==> src/rtl/ehl_ahb_pkg.sv <==
// Shared AHB-Lite encodings and small helpers for the ehl_ahb matrix blocks.
package ehl_ahb_pkg;

    localparam logic [1:0] HTRANS_IDLE   = 2'b00;
    localparam logic [1:0] HTRANS_BUSY   = 2'b01;
    localparam logic [1:0] HTRANS_NONSEQ = 2'b10;
    localparam logic [1:0] HTRANS_SEQ    = 2'b11;

    localparam logic [1:0] HRESP_OKAY  = 2'b00;
    localparam logic [1:0] HRESP_ERROR = 2'b01;
    localparam logic [1:0] HRESP_RETRY = 2'b10;
    localparam logic [1:0] HRESP_SPLIT = 2'b11;

    localparam logic [2:0] HBURST_SINGLE = 3'b000;
    localparam logic [2:0] HBURST_INCR   = 3'b001;
    localparam logic [2:0] HBURST_WRAP4  = 3'b010;
    localparam logic [2:0] HBURST_INCR4  = 3'b011;
    localparam logic [2:0] HBURST_WRAP8  = 3'b100;
    localparam logic [2:0] HBURST_INCR8  = 3'b101;
    localparam logic [2:0] HBURST_WRAP16 = 3'b110;
    localparam logic [2:0] HBURST_INCR16 = 3'b111;

    typedef enum logic [1:0] {
        DS_IDLE = 2'b00,
        DS_ERR1 = 2'b01,
        DS_ERR2 = 2'b10
    } dflt_state_e;

    // NONSEQ and SEQ both have bit 1 set; IDLE/BUSY never start a data phase.
    function automatic logic htrans_active(input logic [1:0] htrans);
        return htrans[1];
    endfunction

endpackage

==> src/rtl/ehl_ahb_matrix_in_if.sv <==
// Bus bundle of one matrix input stage: master-facing side and per-slave fan-out side.
interface ehl_ahb_matrix_in_if #(
    parameter int SNUM = 4
);
    logic [31:0]        m_haddr;
    logic [1:0]         m_htrans;
    logic               m_hwrite;
    logic [2:0]         m_hsize;
    logic [2:0]         m_hburst;
    logic [3:0]         m_hprot;
    logic [31:0]        m_hwdata;
    logic [31:0]        m_hrdata;
    logic               m_hready;
    logic [1:0]         m_hresp;

    logic [SNUM*32-1:0] o_haddr;
    logic [SNUM*2-1:0]  o_htrans;
    logic [SNUM-1:0]    o_hwrite;
    logic [SNUM*3-1:0]  o_hsize;
    logic [SNUM*3-1:0]  o_hburst;
    logic [SNUM*4-1:0]  o_hprot;
    logic [SNUM*32-1:0] o_hwdata;
    logic [SNUM*32-1:0] i_hrdata;
    logic [SNUM-1:0]    i_hready;
    logic [SNUM*2-1:0]  i_hresp;

    // The input stage is the slave of its upstream master.
    modport slave (
        input  m_haddr, m_htrans, m_hwrite, m_hsize, m_hburst, m_hprot, m_hwdata,
        output m_hrdata, m_hready, m_hresp
    );

    // The input stage acts as a master towards the per-slave output stages.
    modport master (
        output o_haddr, o_htrans, o_hwrite, o_hsize, o_hburst, o_hprot, o_hwdata,
        input  i_hrdata, i_hready, i_hresp
    );

endinterface

==> src/rtl/ehl_ahb_default_slave.sv <==
// Default slave: answers every unmapped transfer with a two-cycle ERROR response.
module ehl_ahb_default_slave
    import ehl_ahb_pkg::*;
(
    input  logic       hclk,
    input  logic       hresetn,
    input  logic       accept_unmapped,
    output logic       hready,
    output logic [1:0] hresp,
    output logic       err_pulse
);

    dflt_state_e state_q, state_d;

    // State register.
    always_ff @(posedge hclk or negedge hresetn) begin
        if (!hresetn) begin
            state_q <= DS_IDLE;
        end else begin
            state_q <= state_d;
        end
    end

    // Next state and error pulse; kept apart from the response so hready never depends on accept.
    always_comb begin
        state_d   = state_q;
        err_pulse = 1'b0;
        case (state_q)
            DS_IDLE: begin
                if (accept_unmapped) begin
                    state_d   = DS_ERR1;
                    err_pulse = 1'b1;
                end else begin
                    state_d   = DS_IDLE;
                end
            end
            DS_ERR1: begin
                state_d = DS_ERR2;
            end
            DS_ERR2: begin
                if (accept_unmapped) begin
                    state_d   = DS_ERR1;
                    err_pulse = 1'b1;
                end else begin
                    state_d   = DS_IDLE;
                end
            end
            default: begin
                state_d = DS_IDLE;
            end
        endcase
    end

    // Response outputs, a pure function of state.
    always_comb begin
        hready = 1'b1;
        hresp  = HRESP_OKAY;
        case (state_q)
            DS_ERR1: begin
                hready = 1'b0;
                hresp  = HRESP_ERROR;
            end
            DS_ERR2: begin
                hready = 1'b1;
                hresp  = HRESP_ERROR;
            end
            default: begin
                hready = 1'b1;
                hresp  = HRESP_OKAY;
            end
        endcase
    end

endmodule

==> src/rtl/ehl_ahb_matrix_in.sv <==
// Per-master AHB matrix input stage: address decode and broadcast, data-phase
// owner tracking, response mux, default slave and saturating decode-error count.
module ehl_ahb_matrix_in
    import ehl_ahb_pkg::*;
#(
    parameter int                 SNUM     = 4,
    parameter logic [SNUM*32-1:0] SLV_BASE = {SNUM{32'h0000_0000}},
    parameter logic [SNUM*32-1:0] SLV_MASK = {SNUM{32'hF000_0000}}
) (
    input  logic                hclk,
    input  logic                hresetn,
    ehl_ahb_matrix_in_if.slave  mst_if,
    ehl_ahb_matrix_in_if.master slv_if,
    input  logic                err_clr,
    output logic [7:0]          err_cnt
);

    logic [SNUM-1:0] hit_s;
    logic [SNUM-1:0] sel_s;
    logic            found_s;
    logic            unmapped_s;
    logic            accept_s;
    logic            accept_unmapped_s;
    logic [SNUM-1:0] dsel_q, dsel_d;
    logic            dflt_q, dflt_d;
    logic [7:0]      err_cnt_q, err_cnt_d;
    logic            dflt_hready_s;
    logic [1:0]      dflt_hresp_s;
    logic            err_pulse_s;
    logic [31:0]     rsp_hrdata_s;
    logic            rsp_hready_s;
    logic [1:0]      rsp_hresp_s;

    for (genvar s = 0; s < SNUM; s++) begin : g_slot
        assign hit_s[s] = ((mst_if.m_haddr & SLV_MASK[s*32 +: 32]) == SLV_BASE[s*32 +: 32]);

        assign slv_if.o_haddr[s*32 +: 32] = mst_if.m_haddr;
        assign slv_if.o_htrans[s*2 +: 2]  = sel_s[s] ? mst_if.m_htrans : HTRANS_IDLE;
        assign slv_if.o_hwrite[s]         = mst_if.m_hwrite;
        assign slv_if.o_hsize[s*3 +: 3]   = mst_if.m_hsize;
        assign slv_if.o_hburst[s*3 +: 3]  = mst_if.m_hburst;
        assign slv_if.o_hprot[s*4 +: 4]   = mst_if.m_hprot;
        assign slv_if.o_hwdata[s*32 +: 32] = mst_if.m_hwdata;
    end

    // Priority select: lowest-index hit wins when regions overlap.
    always_comb begin
        sel_s   = {SNUM{1'b0}};
        found_s = 1'b0;
        for (int s = 0; s < SNUM; s++) begin
            if (hit_s[s] && !found_s) begin
                sel_s[s] = 1'b1;
                found_s  = 1'b1;
            end else begin
                sel_s[s] = 1'b0;
            end
        end
    end

    assign unmapped_s        = ~|hit_s;
    assign accept_s          = rsp_hready_s & htrans_active(mst_if.m_htrans);
    assign accept_unmapped_s = accept_s & unmapped_s;

    ehl_ahb_default_slave u_dflt (
        .hclk            (hclk),
        .hresetn         (hresetn),
        .accept_unmapped (accept_unmapped_s),
        .hready          (dflt_hready_s),
        .hresp           (dflt_hresp_s),
        .err_pulse       (err_pulse_s)
    );

    // Data-phase owner only moves when the current data phase completes.
    always_comb begin
        dsel_d = dsel_q;
        dflt_d = dflt_q;
        if (rsp_hready_s) begin
            dsel_d = accept_s ? sel_s : {SNUM{1'b0}};
            dflt_d = accept_unmapped_s;
        end else begin
            dsel_d = dsel_q;
            dflt_d = dflt_q;
        end
    end

    // Response mux back to the master; no owner means an idle OKAY.
    always_comb begin
        rsp_hrdata_s = 32'h0000_0000;
        rsp_hready_s = 1'b1;
        rsp_hresp_s  = HRESP_OKAY;
        if (dflt_q) begin
            rsp_hready_s = dflt_hready_s;
            rsp_hresp_s  = dflt_hresp_s;
        end else begin
            for (int s = 0; s < SNUM; s++) begin
                if (dsel_q[s]) begin
                    rsp_hrdata_s = slv_if.i_hrdata[s*32 +: 32];
                    rsp_hready_s = slv_if.i_hready[s];
                    rsp_hresp_s  = slv_if.i_hresp[s*2 +: 2];
                end else begin
                    rsp_hrdata_s = rsp_hrdata_s;
                end
            end
        end
    end

    // Saturating error counter; clear beats a same-cycle increment.
    always_comb begin
        err_cnt_d = err_cnt_q;
        if (err_clr) begin
            err_cnt_d = 8'h00;
        end else if (err_pulse_s && (err_cnt_q != 8'hFF)) begin
            err_cnt_d = err_cnt_q + 8'h01;
        end else begin
            err_cnt_d = err_cnt_q;
        end
    end

    // Sequential state of the stage.
    always_ff @(posedge hclk or negedge hresetn) begin
        if (!hresetn) begin
            dsel_q    <= {SNUM{1'b0}};
            dflt_q    <= 1'b0;
            err_cnt_q <= 8'h00;
        end else begin
            dsel_q    <= dsel_d;
            dflt_q    <= dflt_d;
            err_cnt_q <= err_cnt_d;
        end
    end

    assign mst_if.m_hrdata = rsp_hrdata_s;
    assign mst_if.m_hready = rsp_hready_s;
    assign mst_if.m_hresp  = rsp_hresp_s;
    assign err_cnt         = err_cnt_q;

endmodule

==> src/flat_wrapper.sv <==
// flat-port wrapper written by rule: the top's interface ports become plain ports
module ehl_ahb_matrix_in_flat import ehl_ahb_pkg::*;
#(
    parameter int                 SNUM     = 4,
    parameter logic [SNUM*32-1:0] SLV_BASE = {SNUM{32'h0000_0000}},
    parameter logic [SNUM*32-1:0] SLV_MASK = {SNUM{32'hF000_0000}}
)
  (hclk, hresetn, err_clr, err_cnt, mst_if_m_haddr, mst_if_m_htrans, mst_if_m_hwrite, mst_if_m_hsize, mst_if_m_hburst, mst_if_m_hprot, mst_if_m_hwdata, mst_if_m_hrdata, mst_if_m_hready, mst_if_m_hresp, slv_if_o_haddr, slv_if_o_htrans, slv_if_o_hwrite, slv_if_o_hsize, slv_if_o_hburst, slv_if_o_hprot, slv_if_o_hwdata, slv_if_i_hrdata, slv_if_i_hready, slv_if_i_hresp);
  ehl_ahb_matrix_in_if #(.SNUM(SNUM)) mst_if_i ();
  ehl_ahb_matrix_in_if #(.SNUM(SNUM)) slv_if_i ();
  input  logic hclk;
  input  logic hresetn;
  input  logic err_clr;
  output logic [7:0] err_cnt;
  input wire logic [$bits(mst_if_i.m_haddr)-1:0] mst_if_m_haddr;
  input wire logic [$bits(mst_if_i.m_htrans)-1:0] mst_if_m_htrans;
  input wire logic [$bits(mst_if_i.m_hwrite)-1:0] mst_if_m_hwrite;
  input wire logic [$bits(mst_if_i.m_hsize)-1:0] mst_if_m_hsize;
  input wire logic [$bits(mst_if_i.m_hburst)-1:0] mst_if_m_hburst;
  input wire logic [$bits(mst_if_i.m_hprot)-1:0] mst_if_m_hprot;
  input wire logic [$bits(mst_if_i.m_hwdata)-1:0] mst_if_m_hwdata;
  output wire logic [$bits(mst_if_i.m_hrdata)-1:0] mst_if_m_hrdata;
  output wire logic [$bits(mst_if_i.m_hready)-1:0] mst_if_m_hready;
  output wire logic [$bits(mst_if_i.m_hresp)-1:0] mst_if_m_hresp;
  output wire logic [$bits(slv_if_i.o_haddr)-1:0] slv_if_o_haddr;
  output wire logic [$bits(slv_if_i.o_htrans)-1:0] slv_if_o_htrans;
  output wire logic [$bits(slv_if_i.o_hwrite)-1:0] slv_if_o_hwrite;
  output wire logic [$bits(slv_if_i.o_hsize)-1:0] slv_if_o_hsize;
  output wire logic [$bits(slv_if_i.o_hburst)-1:0] slv_if_o_hburst;
  output wire logic [$bits(slv_if_i.o_hprot)-1:0] slv_if_o_hprot;
  output wire logic [$bits(slv_if_i.o_hwdata)-1:0] slv_if_o_hwdata;
  input wire logic [$bits(slv_if_i.i_hrdata)-1:0] slv_if_i_hrdata;
  input wire logic [$bits(slv_if_i.i_hready)-1:0] slv_if_i_hready;
  input wire logic [$bits(slv_if_i.i_hresp)-1:0] slv_if_i_hresp;
  assign mst_if_i.m_haddr = mst_if_m_haddr;
  assign mst_if_i.m_htrans = mst_if_m_htrans;
  assign mst_if_i.m_hwrite = mst_if_m_hwrite;
  assign mst_if_i.m_hsize = mst_if_m_hsize;
  assign mst_if_i.m_hburst = mst_if_m_hburst;
  assign mst_if_i.m_hprot = mst_if_m_hprot;
  assign mst_if_i.m_hwdata = mst_if_m_hwdata;
  assign mst_if_m_hrdata = mst_if_i.m_hrdata;
  assign mst_if_m_hready = mst_if_i.m_hready;
  assign mst_if_m_hresp = mst_if_i.m_hresp;
  assign slv_if_o_haddr = slv_if_i.o_haddr;
  assign slv_if_o_htrans = slv_if_i.o_htrans;
  assign slv_if_o_hwrite = slv_if_i.o_hwrite;
  assign slv_if_o_hsize = slv_if_i.o_hsize;
  assign slv_if_o_hburst = slv_if_i.o_hburst;
  assign slv_if_o_hprot = slv_if_i.o_hprot;
  assign slv_if_o_hwdata = slv_if_i.o_hwdata;
  assign slv_if_i.i_hrdata = slv_if_i_hrdata;
  assign slv_if_i.i_hready = slv_if_i_hready;
  assign slv_if_i.i_hresp = slv_if_i_hresp;
  ehl_ahb_matrix_in #(.SNUM(SNUM), .SLV_BASE(SLV_BASE), .SLV_MASK(SLV_MASK)) u_core (.hclk(hclk), .hresetn(hresetn), .mst_if(mst_if_i), .slv_if(slv_if_i), .err_clr(err_clr), .err_cnt(err_cnt));
endmodule
==> config.mk <==
export PLATFORM = asap7
export DESIGN_NAME = ehl_ahb_matrix_in_flat
export DESIGN_NICKNAME = d
export VERILOG_FILES = /design/src/rtl/ehl_ahb_pkg.sv /design/src/rtl/ehl_ahb_matrix_in_if.sv /design/src/rtl/ehl_ahb_default_slave.sv /design/src/rtl/ehl_ahb_matrix_in.sv /design/src/flat_wrapper.sv
export SDC_FILE = /design/constraint.sdc
export NUM_CORES = 1
export LEC_CHECK = 0
export BUFFER_PORTS_ARGS = -buffer_cell BUFx2_ASAP7_75t_R
export CORE_AREA = 1 1 18.6 18.8
export CORNER = TC
export DETAILED_ROUTE_END_ITERATION = 10
export DIE_AREA = 0 0 19.6 19.8
export PLACE_DENSITY = 0.5
export SLEW_MARGIN = 10
export SYNTH_ARGS = -nofsm -noshare
export SYNTH_HDL_FRONTEND = slang
export SYNTH_SLANG_ARGS = --single-unit
==> constraint.sdc <==
# times in ps, capacitances in fF
create_clock -name hclk -period 260 [get_ports hclk]
set_clock_uncertainty 5 [all_clocks]
set_input_delay 39 -clock hclk [delete_from_list [all_inputs] [get_ports hclk]]
set_output_delay 39 -clock hclk [all_outputs]
set_load 2 [all_outputs]
==> results of run 1 <==
[through the flow]
step                setup WS, ps  setup TNS, ps    util  hold slack [ps]
floorplan                   27.4              0       -             12.8
global placement           -5.94          -16.7  0.0893             40.5
detailed placement         -3.79          -7.46  0.0893             40.8
CTS                        -6.49          -53.6  0.0940            0.649
global route               -13.4           -336  0.0942            0.481
finish                     -4.45          -32.3  0.0942           -0.473
[sequential cells by signal, summed over array words and instances (netlist names)]
name and flops:
u_core.dflt_q 1, u_core.dsel_q 1, u_core.err_cnt 8, u_core.u_dflt.state_q 2
[power breakdown]
part	total [mW]	internal, mW	switching, mW
clock network	0.0527	0.0335	0.0191
logic	0.0891	0.0434	0.0457
registers	0.0406	0.0379	0.00273
total	0.182	0.115	0.0676
[kinds of logic (layout without fill, tap and decap cells)]
| kind of cell | after synthesis | count (layout) | synth area share |
|---|---|---|---|
| AOI/OAI and AO/OA | 20 | 20 | 0.0782 |
| xor gates and xnor gates | 1 | 1 | 0.00430 |
| other | 2 | 18 | 0.00235 |
| and+or+nand+nor | 60 | 60 | 0.151 |
| DFF | 12 | 12 | 0.122 |
| buffers and inverters | 334 | 142 | 0.642 |
[worst max-delay path by stage]
| stage | slack [ps] | from | to | cells past startpoint |
|---|---|---|---|---|
| 6_report | -4 | u_core.dflt_q | mst_if_m_hresp[0] | 4 |
| 5_1_grt | -13 | u_core.dsel_q[0] | mst_if_m_hrdata[13] | 4 |
| 4_1_cts | -6 | u_core.dflt_q | mst_if_m_hresp[0] | 4 |
| 3_5_place_dp | -4 | mst_if_m_haddr[31] | u_core.err_cnt[1] | 6 |
| 3_3_place_gp | -6 | mst_if_m_haddr[31] | u_core.err_cnt[1] | 6 |
| 2_1_floorplan | 27 | u_core.err_cnt[0] | u_core.err_cnt[4] | 4 |
[layout by cell type (no fill, tap or decap), types with 2 or more instances in the layout]
master and n:
BUFx2 70, BUFx3 46, AND3x1 37, INVx1 16
DFFASRHQNx1 12, TIEHIx1 12, TIELOx1 6, OR2x2 4
OA211x2 4, NOR2x1 4, OR4x1 3, AND2x2 3
INVx2 3, AO21x1 3, AOI21x1 3, AO31x2 3
BUFx4 3, NAND2x1 2, OA21x2 2
[worst max-delay path: stages (launching register included)]
cell and delay (ps):
DFFASRHQNx1 69, BUFx10 37, AND3x1 23, AO21x1 22, BUFx3 20
[per-layer routing]
metal	global-route usage	vias up
M3	0.0342	147
M4	0.0172	297
M5	0.0318	177
M7	0	-
M6	0.0291	0
M2	0.0373	872
M1	-	667
[layout make-up]
type | instances | area [sq um]
Tie cell | 18 | 0.787
Tap cell | 130 | 3.79
Sequential cell | 12 | 4.55
Clock buffer | 4 | 0.481
Fill cell | 1196 | 279
Inverter | 19 | 0.875
Timing Repair Buffer | 119 | 9.74
Multi-Input combinational cell | 81 | 8.78
[repair_timing]
item | CTS | global route
pin swaps | 12 | 20
resized for setup | 36 | 4
setup endpoints to repair | 35 | 35
hold buffers | 1 | 0
setup buffers | 2 | 0
endpoints found under the hold margin | 12 | 0
==> results.json, run 1 <==
{
  "grt_pass1_wl_um": 1240,
  "cts_buffers": 3,
  "worstReg2RegEnd": "u_core.err_cnt[4]",
  "drc": 0,
  "grt_use_total": 0.0267,
  "wl_m2_um": 243,
  "num_antenna_cells": 0,
  "avgSynthCellArea_sq_um": 0.0869,
  "topRoutingLayerUsed": "M6",
  "cp_data_required_time_ps": 216,
  "yosysMostFrequentCell": "BUFx2",
  "h-tree-depth": 1,
  "fin_cells": 383,
  "areaGrowthSynthToFinish_pct": -22.2,
  "power.density_mw_per_mm2": 6290,
  "drt-pass1-iter-count": 4,
  "routed_wl_um": 969,
  "r2r_start": "u_core.err_cnt[1]",
  "cts.reportedPaths.clkPinSlew_ps": 18,
  "die_h_um": 19.8,
  "yosys-top-cells-count": "BUFx2 (312), AND3x1 (37), INVx1 (17), DFFASRHQNx1 (12)",
  "root_buffer": "BUFx4",
  "worst_slack_ps": -4.45,
  "hp-class": "input port to asynchronous set/reset pin",
  "synthCells": 429,
  "start_util": 0.121,
  "vias": 2160,
  "ant_nets": 0,
  "place_hpwl_um": 812,
  "reg2reg_slack_ps": 18,
  "critPathLaunchType": "register",
  "dp.cells": 376,
  "dieArea_sq_um": 388,
  "fin_nets": 474,
  "tightest_slew_ps": 60.1,
  "path_max_fanout": 35,
  "wire_per_inst_um": 2.53,
  "period_needed_ps": 264,
  "grt_max_degree": 36,
  "timing.final.crit_share": 1.02,
  "reg2regPathDepth": 4,
  "gp_congestion": 0.511,
  "coreArea_sq_um": 308,
  "yosysSeqAreaShare": 0.122,
  "outcome": "finished, violations left",
  "wl_m4_um": 152,
  "synth_largest_area_cell": "BUFx2",
  "yosys_most_used_dff": "DFFASRHQNx1",
  "cts_buffer_depth": 2,
  "first_iter_violations": 25,
  "final_cell_area_sq_um": 29.0,
  "cts_sinks": 12,
  "p_leak_nw": 25.8,
  "via_per_inst": 5.64,
  "hold_viol_final": 3,
  "critPathKind": "register to output pin",
  "ios": 571,
  "peakVddDrop_uv": 1560,
  "grt_pass1_vias": 1992,
  "synthArstFlopShare": 1.00,
  "ys_ff_latch": 12,
  "yosysWarnings": 1,
  "crit_path_end_kind": "output pin",
  "max-cap-violations": 0,
  "cp.arrival_ps": 220,
  "finalSetupViolCount": 16,
  "dpl_cell_area_sq_um": 27.5,
  "power_uw": 182,
  "holdWs_ps": -0.473,
  "std_cell_rows": 65,
  "synth_top_area_frac": 0.610,
  "slew_headroom": 0.812,
  "layout-drive-gt1-share": 0.585,
  "die_w_um": 19.6,
  "wl_m3_um": 258,
  "rsz0062_at_grt": "yes",
  "cts_tree": "built",
  "fmax_ghz": 3.78,
  "grt-ovfl-total": 0,
  "io_buffers": 104,
  "synth_cell_types": 31,
  "synth_area_leaders": "BUFx2 (61%), DFFASRHQNx1 (12%), AND3x1 (8.7%)",
  "violations": "hold timing, setup timing",
  "final_max_slew_viol_count": 0,
  "clk_latency_ps": 49,
  "synthesis.area_sq_um": 37.3
}
(Power assumes the default switching activity.)
==> inputs of run 2 (changes only) <==
--- a/config.mk
+++ b/config.mk
@@ -10,7 +10,9 @@
 export CORNER = TC
 export DETAILED_ROUTE_END_ITERATION = 10
 export DIE_AREA = 0 0 19.6 19.8
-export PLACE_DENSITY = 0.5
+export PLACE_DENSITY_LB_ADDON = 0.25
+export REMOVE_ABC_BUFFERS = 1
+export SKIP_CTS_REPAIR_TIMING = 1
 export SLEW_MARGIN = 10
 export SYNTH_ARGS = -nofsm -noshare
 export SYNTH_HDL_FRONTEND = slang
==> results.json, run 2 (synthesized netlist as in run 1, its figures left out) <==
{
  "outcome": "finished, violations left",
  "violations": "setup timing",
  "root_buffer": "BUFx4",
  "holdWs_ps": 0.0965,
  "power.density_mw_per_mm2": 6380,
  "via_per_inst": 7.02,
  "max-cap-violations": 0,
  "cts_buffer_depth": 2,
  "hp-class": "input port to asynchronous set/reset pin",
  "die_w_um": 19.6,
  "grt_max_degree": 36,
  "drt-pass1-iter-count": 4,
  "dpl_worst_slack_ps": 0.0413,
  "grt_use_total": 0.0888,
  "tightest_slew_ps": 65.4,
  "p_sw_uw": 68.9,
  "fmax_ghz": 3.72,
  "cp.arrival_ps": 225,
  "cts.reportedPaths.clkPinSlew_ps": 17,
  "hold_viol_final": 0,
  "wire_per_inst_um": 7.87,
  "clkPwrFrac": 0.283,
  "routed_wl_um": 3060,
  "drc": 0,
  "fin_nets": 480,
  "worst_slack_ps": -8.87,
  "std_cell_rows": 65,
  "cts_sinks": 12,
  "cpPeakStageDelay_ps": 70,
  "die_h_um": 19.8,
  "vias": 2731,
  "first_iter_violations": 36,
  "grt_pass1_vias": 2281,
  "p_seq_frac": 0.220,
  "dieArea_sq_um": 388,
  "critPathKind": "register to output pin",
  "final_common_cell": "BUFx2",
  "place_hpwl_um": 2840,
  "io_buffers": 104,
  "path_max_fanout": 33,
  "cts_buffers": 3,
  "finalSetupViolCount": 35,
  "coreArea_sq_um": 308,
  "peakVddDrop_uv": 1740,
  "areaGrowthSynthToFinish_pct": -21.4,
  "final_max_slew_viol_count": 0,
  "ant_nets": 0,
  "power_switching_share": 0.368,
  "rsz0062_at_grt": "yes",
  "period_needed_ps": 269,
  "grt_pass1_wl_um": 3370,
  "clk_latency_ps": 49,
  "crit_path_end_kind": "output pin",
  "critPathLaunchType": "register",
  "timing.final.crit_share": 1.03,
  "slew_headroom": 0.796,
  "comb_power_share": 0.497,
  "wl_m4_um": 861,
  "grt-ovfl-total": 0,
  "h-tree-depth": 1,
  "p_leak_nw": 25.5,
  "final_cell_mix": "BUFx2 (87), AND3x1 (36), BUFx3 (33), INVx1 (16)",
  "wl_m2_um": 382,
  "layout-drive-gt1-share": 0.598,
  "p_int_uw": 118,
  "num_antenna_cells": 0,
  "ios": 571,
  "wl_m3_um": 484,
  "path_cells": "INVx2 -> BUFx12f -> AND3x1 -> BUFx3",
  "crit_slowest_cell": "DFFASRHQNx1",
  "cts_tree": "built",
  "largest_reg_flops": 8,
  "gp_congestion": 0.586,
  "start_util": 0.121,
  "cp_data_required_time_ps": 216
}
==> run 2: cell type report <==
type	count	area, sq um
clock buffers	4	0.481
fillers	1226	279
inverters	19	0.875
multi-input cells	81	8.73
flip-flops and latches	12	4.55
well taps	130	3.79
tie cells	18	0.787
repair buffers	125	10.1
==> run 2: power groups by stage <==
stage | sequential (mW) | combinational [mW] | clock [mW]
global placement | 0.0417 | 0.0811 | 0
floorplan | 0.0456 | 0.0353 | 0
global route | 0.0414 | 0.0977 | 0.0559
CTS | 0.0408 | 0.0811 | 0.0538
detailed placement | 0.0417 | 0.0811 | 0
finish | 0.0411 | 0.0929 | 0.0529
==> run 2: routing by layer <==
layer,part of all wire,track usage,up-vias
M1,-,-,679
M2,0.12,0.0610,943
M3,0.16,0.0609,321
M4,0.28,0.137,503
M5,0.33,0.170,211
M6,0.062,0.0527,74
M7,0.045,0.0360,-
==> run 2: stage by stage <==
step | std cells | utilization | total power [mW] | setup TNS (ps) | area, sq um
floorplan | 130 | - | 0.0809 | -310 | 14.9
global placement | 376 | 0.0891 | 0.123 | 0 | 27.5
detailed placement | 376 | 0.0891 | 0.123 | 0 | 27.5
CTS | 380 | 0.0907 | 0.176 | -858 | 27.9
global route | 389 | 0.0951 | 0.195 | -564 | 29.3
finish | 389 | 0.0951 | 0.187 | -223 | 29.3
==> run 2: critical path, delay by kind of cell (launching register included) <==
family / cells / cell delay, ps
buffers and inverters: 3 / 69
and+or+nand+nor: 1 / 29
DFF: 1 / 70
==> run 2: final timing paths <==
check | start | end | slack (ps) | cells after the start
setup / recovery | u_core.dsel_q[0] | mst_if_m_hrdata[18] | -9 | 4
hold / removal | hresetn | u_core.err_cnt[6] | 0.1 | 2
setup reg to reg | u_core.dflt_q | u_core.err_cnt[2] | 16 | 5
hold reg to reg | u_core.err_cnt[0] | u_core.err_cnt[0] | 63 | 1
max in group asynchronous | hresetn | u_core.err_cnt[1] | 232 | 2
min in group hclk | err_clr | u_core.err_cnt[6] | 4 | 2
==> inputs of run 3 (changes only) <==
--- a/config.mk
+++ b/config.mk
@@ -6,10 +6,11 @@
 export NUM_CORES = 1
 export LEC_CHECK = 0
 export BUFFER_PORTS_ARGS = -buffer_cell BUFx2_ASAP7_75t_R
-export CORE_AREA = 1 1 18.6 18.8
+export CELL_PAD_IN_SITES_DETAIL_PLACEMENT = 1
+export CELL_PAD_IN_SITES_GLOBAL_PLACEMENT = 2
+export CORE_UTILIZATION = 11
 export CORNER = TC
 export DETAILED_ROUTE_END_ITERATION = 10
-export DIE_AREA = 0 0 19.6 19.8
 export PLACE_DENSITY_LB_ADDON = 0.25
 export REMOVE_ABC_BUFFERS = 1
 export SKIP_CTS_REPAIR_TIMING = 1
==> results.json, run 3 (synthesized netlist as in run 1, its figures left out) <==
{
  "power_switching_share": 0.372,
  "wire_per_inst_um": 8.07,
  "path_max_fanout": 10,
  "grt_use_total": 0.0853,
  "max-cap-violations": 0,
  "via_per_inst": 6.54,
  "p_leak_nw": 25.3,
  "clkPwrFrac": 0.284,
  "drt-pass1-iter-count": 3,
  "clk_latency_ps": 49,
  "dp.cells": 381,
  "grt_max_degree": 36,
  "power.density_mw_per_mm2": 6320,
  "worst_slack_ps": -6.46,
  "grt_pass1_vias": 2319,
  "h-tree-depth": 1,
  "cp_data_required_time_ps": 216,
  "start_util": 0.112,
  "fillers": 1374,
  "grt-ovfl-total": 0,
  "crit_path_end_kind": "output pin",
  "io_buffers": 104,
  "holdWs_ps": 0.585,
  "comb_power_share": 0.494,
  "cts_tree": "built",
  "critPathKind": "register to output pin",
  "coreArea_sq_um": 332,
  "die_w_um": 20.4,
  "tightest_slew_ps": 69.2,
  "grt_util_m3": 0.0500,
  "hold_viol_final": 0,
  "ios": 571,
  "cts_buffer_depth": 2,
  "cts_sinks": 12,
  "final_max_slew_viol_count": 0,
  "period_needed_ps": 266,
  "grtUsagem2": 0.0615,
  "wl_m2_um": 417,
  "grt_pass1_wl_um": 3470,
  "peakVddDrop_uv": 1620,
  "root_buffer": "BUFx4",
  "dpl_worst_slack_ps": -1.95,
  "fin_nets": 477,
  "p_int_uw": 116,
  "p_seq_frac": 0.221,
  "drc": 0,
  "finalSetupViolCount": 29,
  "ant_nets": 0,
  "std_cell_rows": 67,
  "largest_reg_flops": 8,
  "violations": "setup timing",
  "rsz0062_at_grt": "yes",
  "routed_wl_um": 3150,
  "critPathLaunchType": "register",
  "first_iter_violations": 36,
  "final_cell_area_sq_um": 29.2,
  "wl_m3_um": 410,
  "final_common_cell": "BUFx2",
  "wl_m4_um": 810,
  "dieArea_sq_um": 417,
  "outcome": "finished, violations left",
  "cts.reportedPaths.clkPinSlew_ps": 17,
  "fmax_ghz": 3.75,
  "grt.busiest_layer": "M5",
  "cp.arrival_ps": 222,
  "num_antenna_cells": 0,
  "dpl_cell_area_sq_um": 27.7,
  "layout-drive-gt1-share": 0.594,
  "areaGrowthSynthToFinish_pct": -21.6,
  "timing.final.crit_share": 1.02,
  "cts_buffers": 3,
  "die_h_um": 20.4,
  "hp-class": "input port to asynchronous set/reset pin",
  "gp_congestion": 0.570,
  "vias": 2551,
  "fin_cells": 390,
  "p_sw_uw": 68.8,
  "grtUsagem4": 0.119,
  "final_cell_mix": "BUFx2 (87), AND3x1 (36), BUFx3 (29), INVx1 (16)",
  "place_hpwl_um": 2930,
  "slew_headroom": 0.784
}
run 3: cell types whose count changed in the layout (fill, tap and decap cells not counted), sizes merged:
cell,before,now
BUF,129,126
run 3: power by group through the flow:
| stage | Sequential [mW] | Clock, mW | Combinational, mW |
|---|---|---|---|
| finish | 0.0409 | 0.0526 | 0.0913 |
| detailed placement | 0.0417 | 0 | 0.0824 |
| global placement | 0.0417 | 0 | 0.0827 |
| floorplan | 0.0456 | 0 | 0.0353 |
| CTS | 0.0408 | 0.0538 | 0.0826 |
| global route | 0.0413 | 0.0554 | 0.0965 |
run 3: cell type report:
class | instances | area, sq um | area share
repair buffers | 122 | 9.89 | 0.338
multi-input cells | 81 | 8.73 | 0.299
flip-flops and latches | 12 | 4.55 | 0.156
well taps | 134 | 3.91 | 0.134
inverters | 19 | 0.875 | 0.0299
tie cells | 18 | 0.787 | 0.0269
clock buffers | 4 | 0.481 | 0.0165
run 3: critical path, cell delays in order, from the launching register on:
cell         delay [ps]
DFFASRHQNx1          74
BUFx10               36
AND3x1               19
AO21x1               22
BUFx3                21
run 3: metrics by stage:
step	total power, mW	TNS [ps]	util
after floorplan	0.0809	-310	-
after global placement	0.124	-2.30	0.0833
after detailed placement	0.124	-3.40	0.0833
after CTS	0.177	-904	0.0847
after global routing	0.193	-461	0.0880
final	0.185	-121	0.0880
run 3: final timing paths:
kind | startpoint | to | slack [ps] | cells past startpoint
worst max-delay path | u_core.dflt_q | mst_if_m_hresp[0] | -6 | 4
worst min-delay path | hresetn | u_core.err_cnt[3] | 0.6 | 2
max in group asynchronous | hresetn | u_core.dflt_q | 232 | 2
min in group hclk | err_clr | u_core.err_cnt[6] | 4 | 2
worst max register to register | u_core.dflt_q | u_core.err_cnt[2] | 13 | 5
worst min register to register | u_core.err_cnt[0] | u_core.err_cnt[0] | 60 | 1
run 3: metal layers:
| metal | vias to the layer above | share of wire |
|---|---|---|
| M7 | - | 0.042 |
| M6 | 49 | 0.091 |
| M5 | 217 | 0.35 |
| M4 | 454 | 0.26 |
| M3 | 268 | 0.13 |
| M2 | 890 | 0.13 |
| M1 | 673 | - |
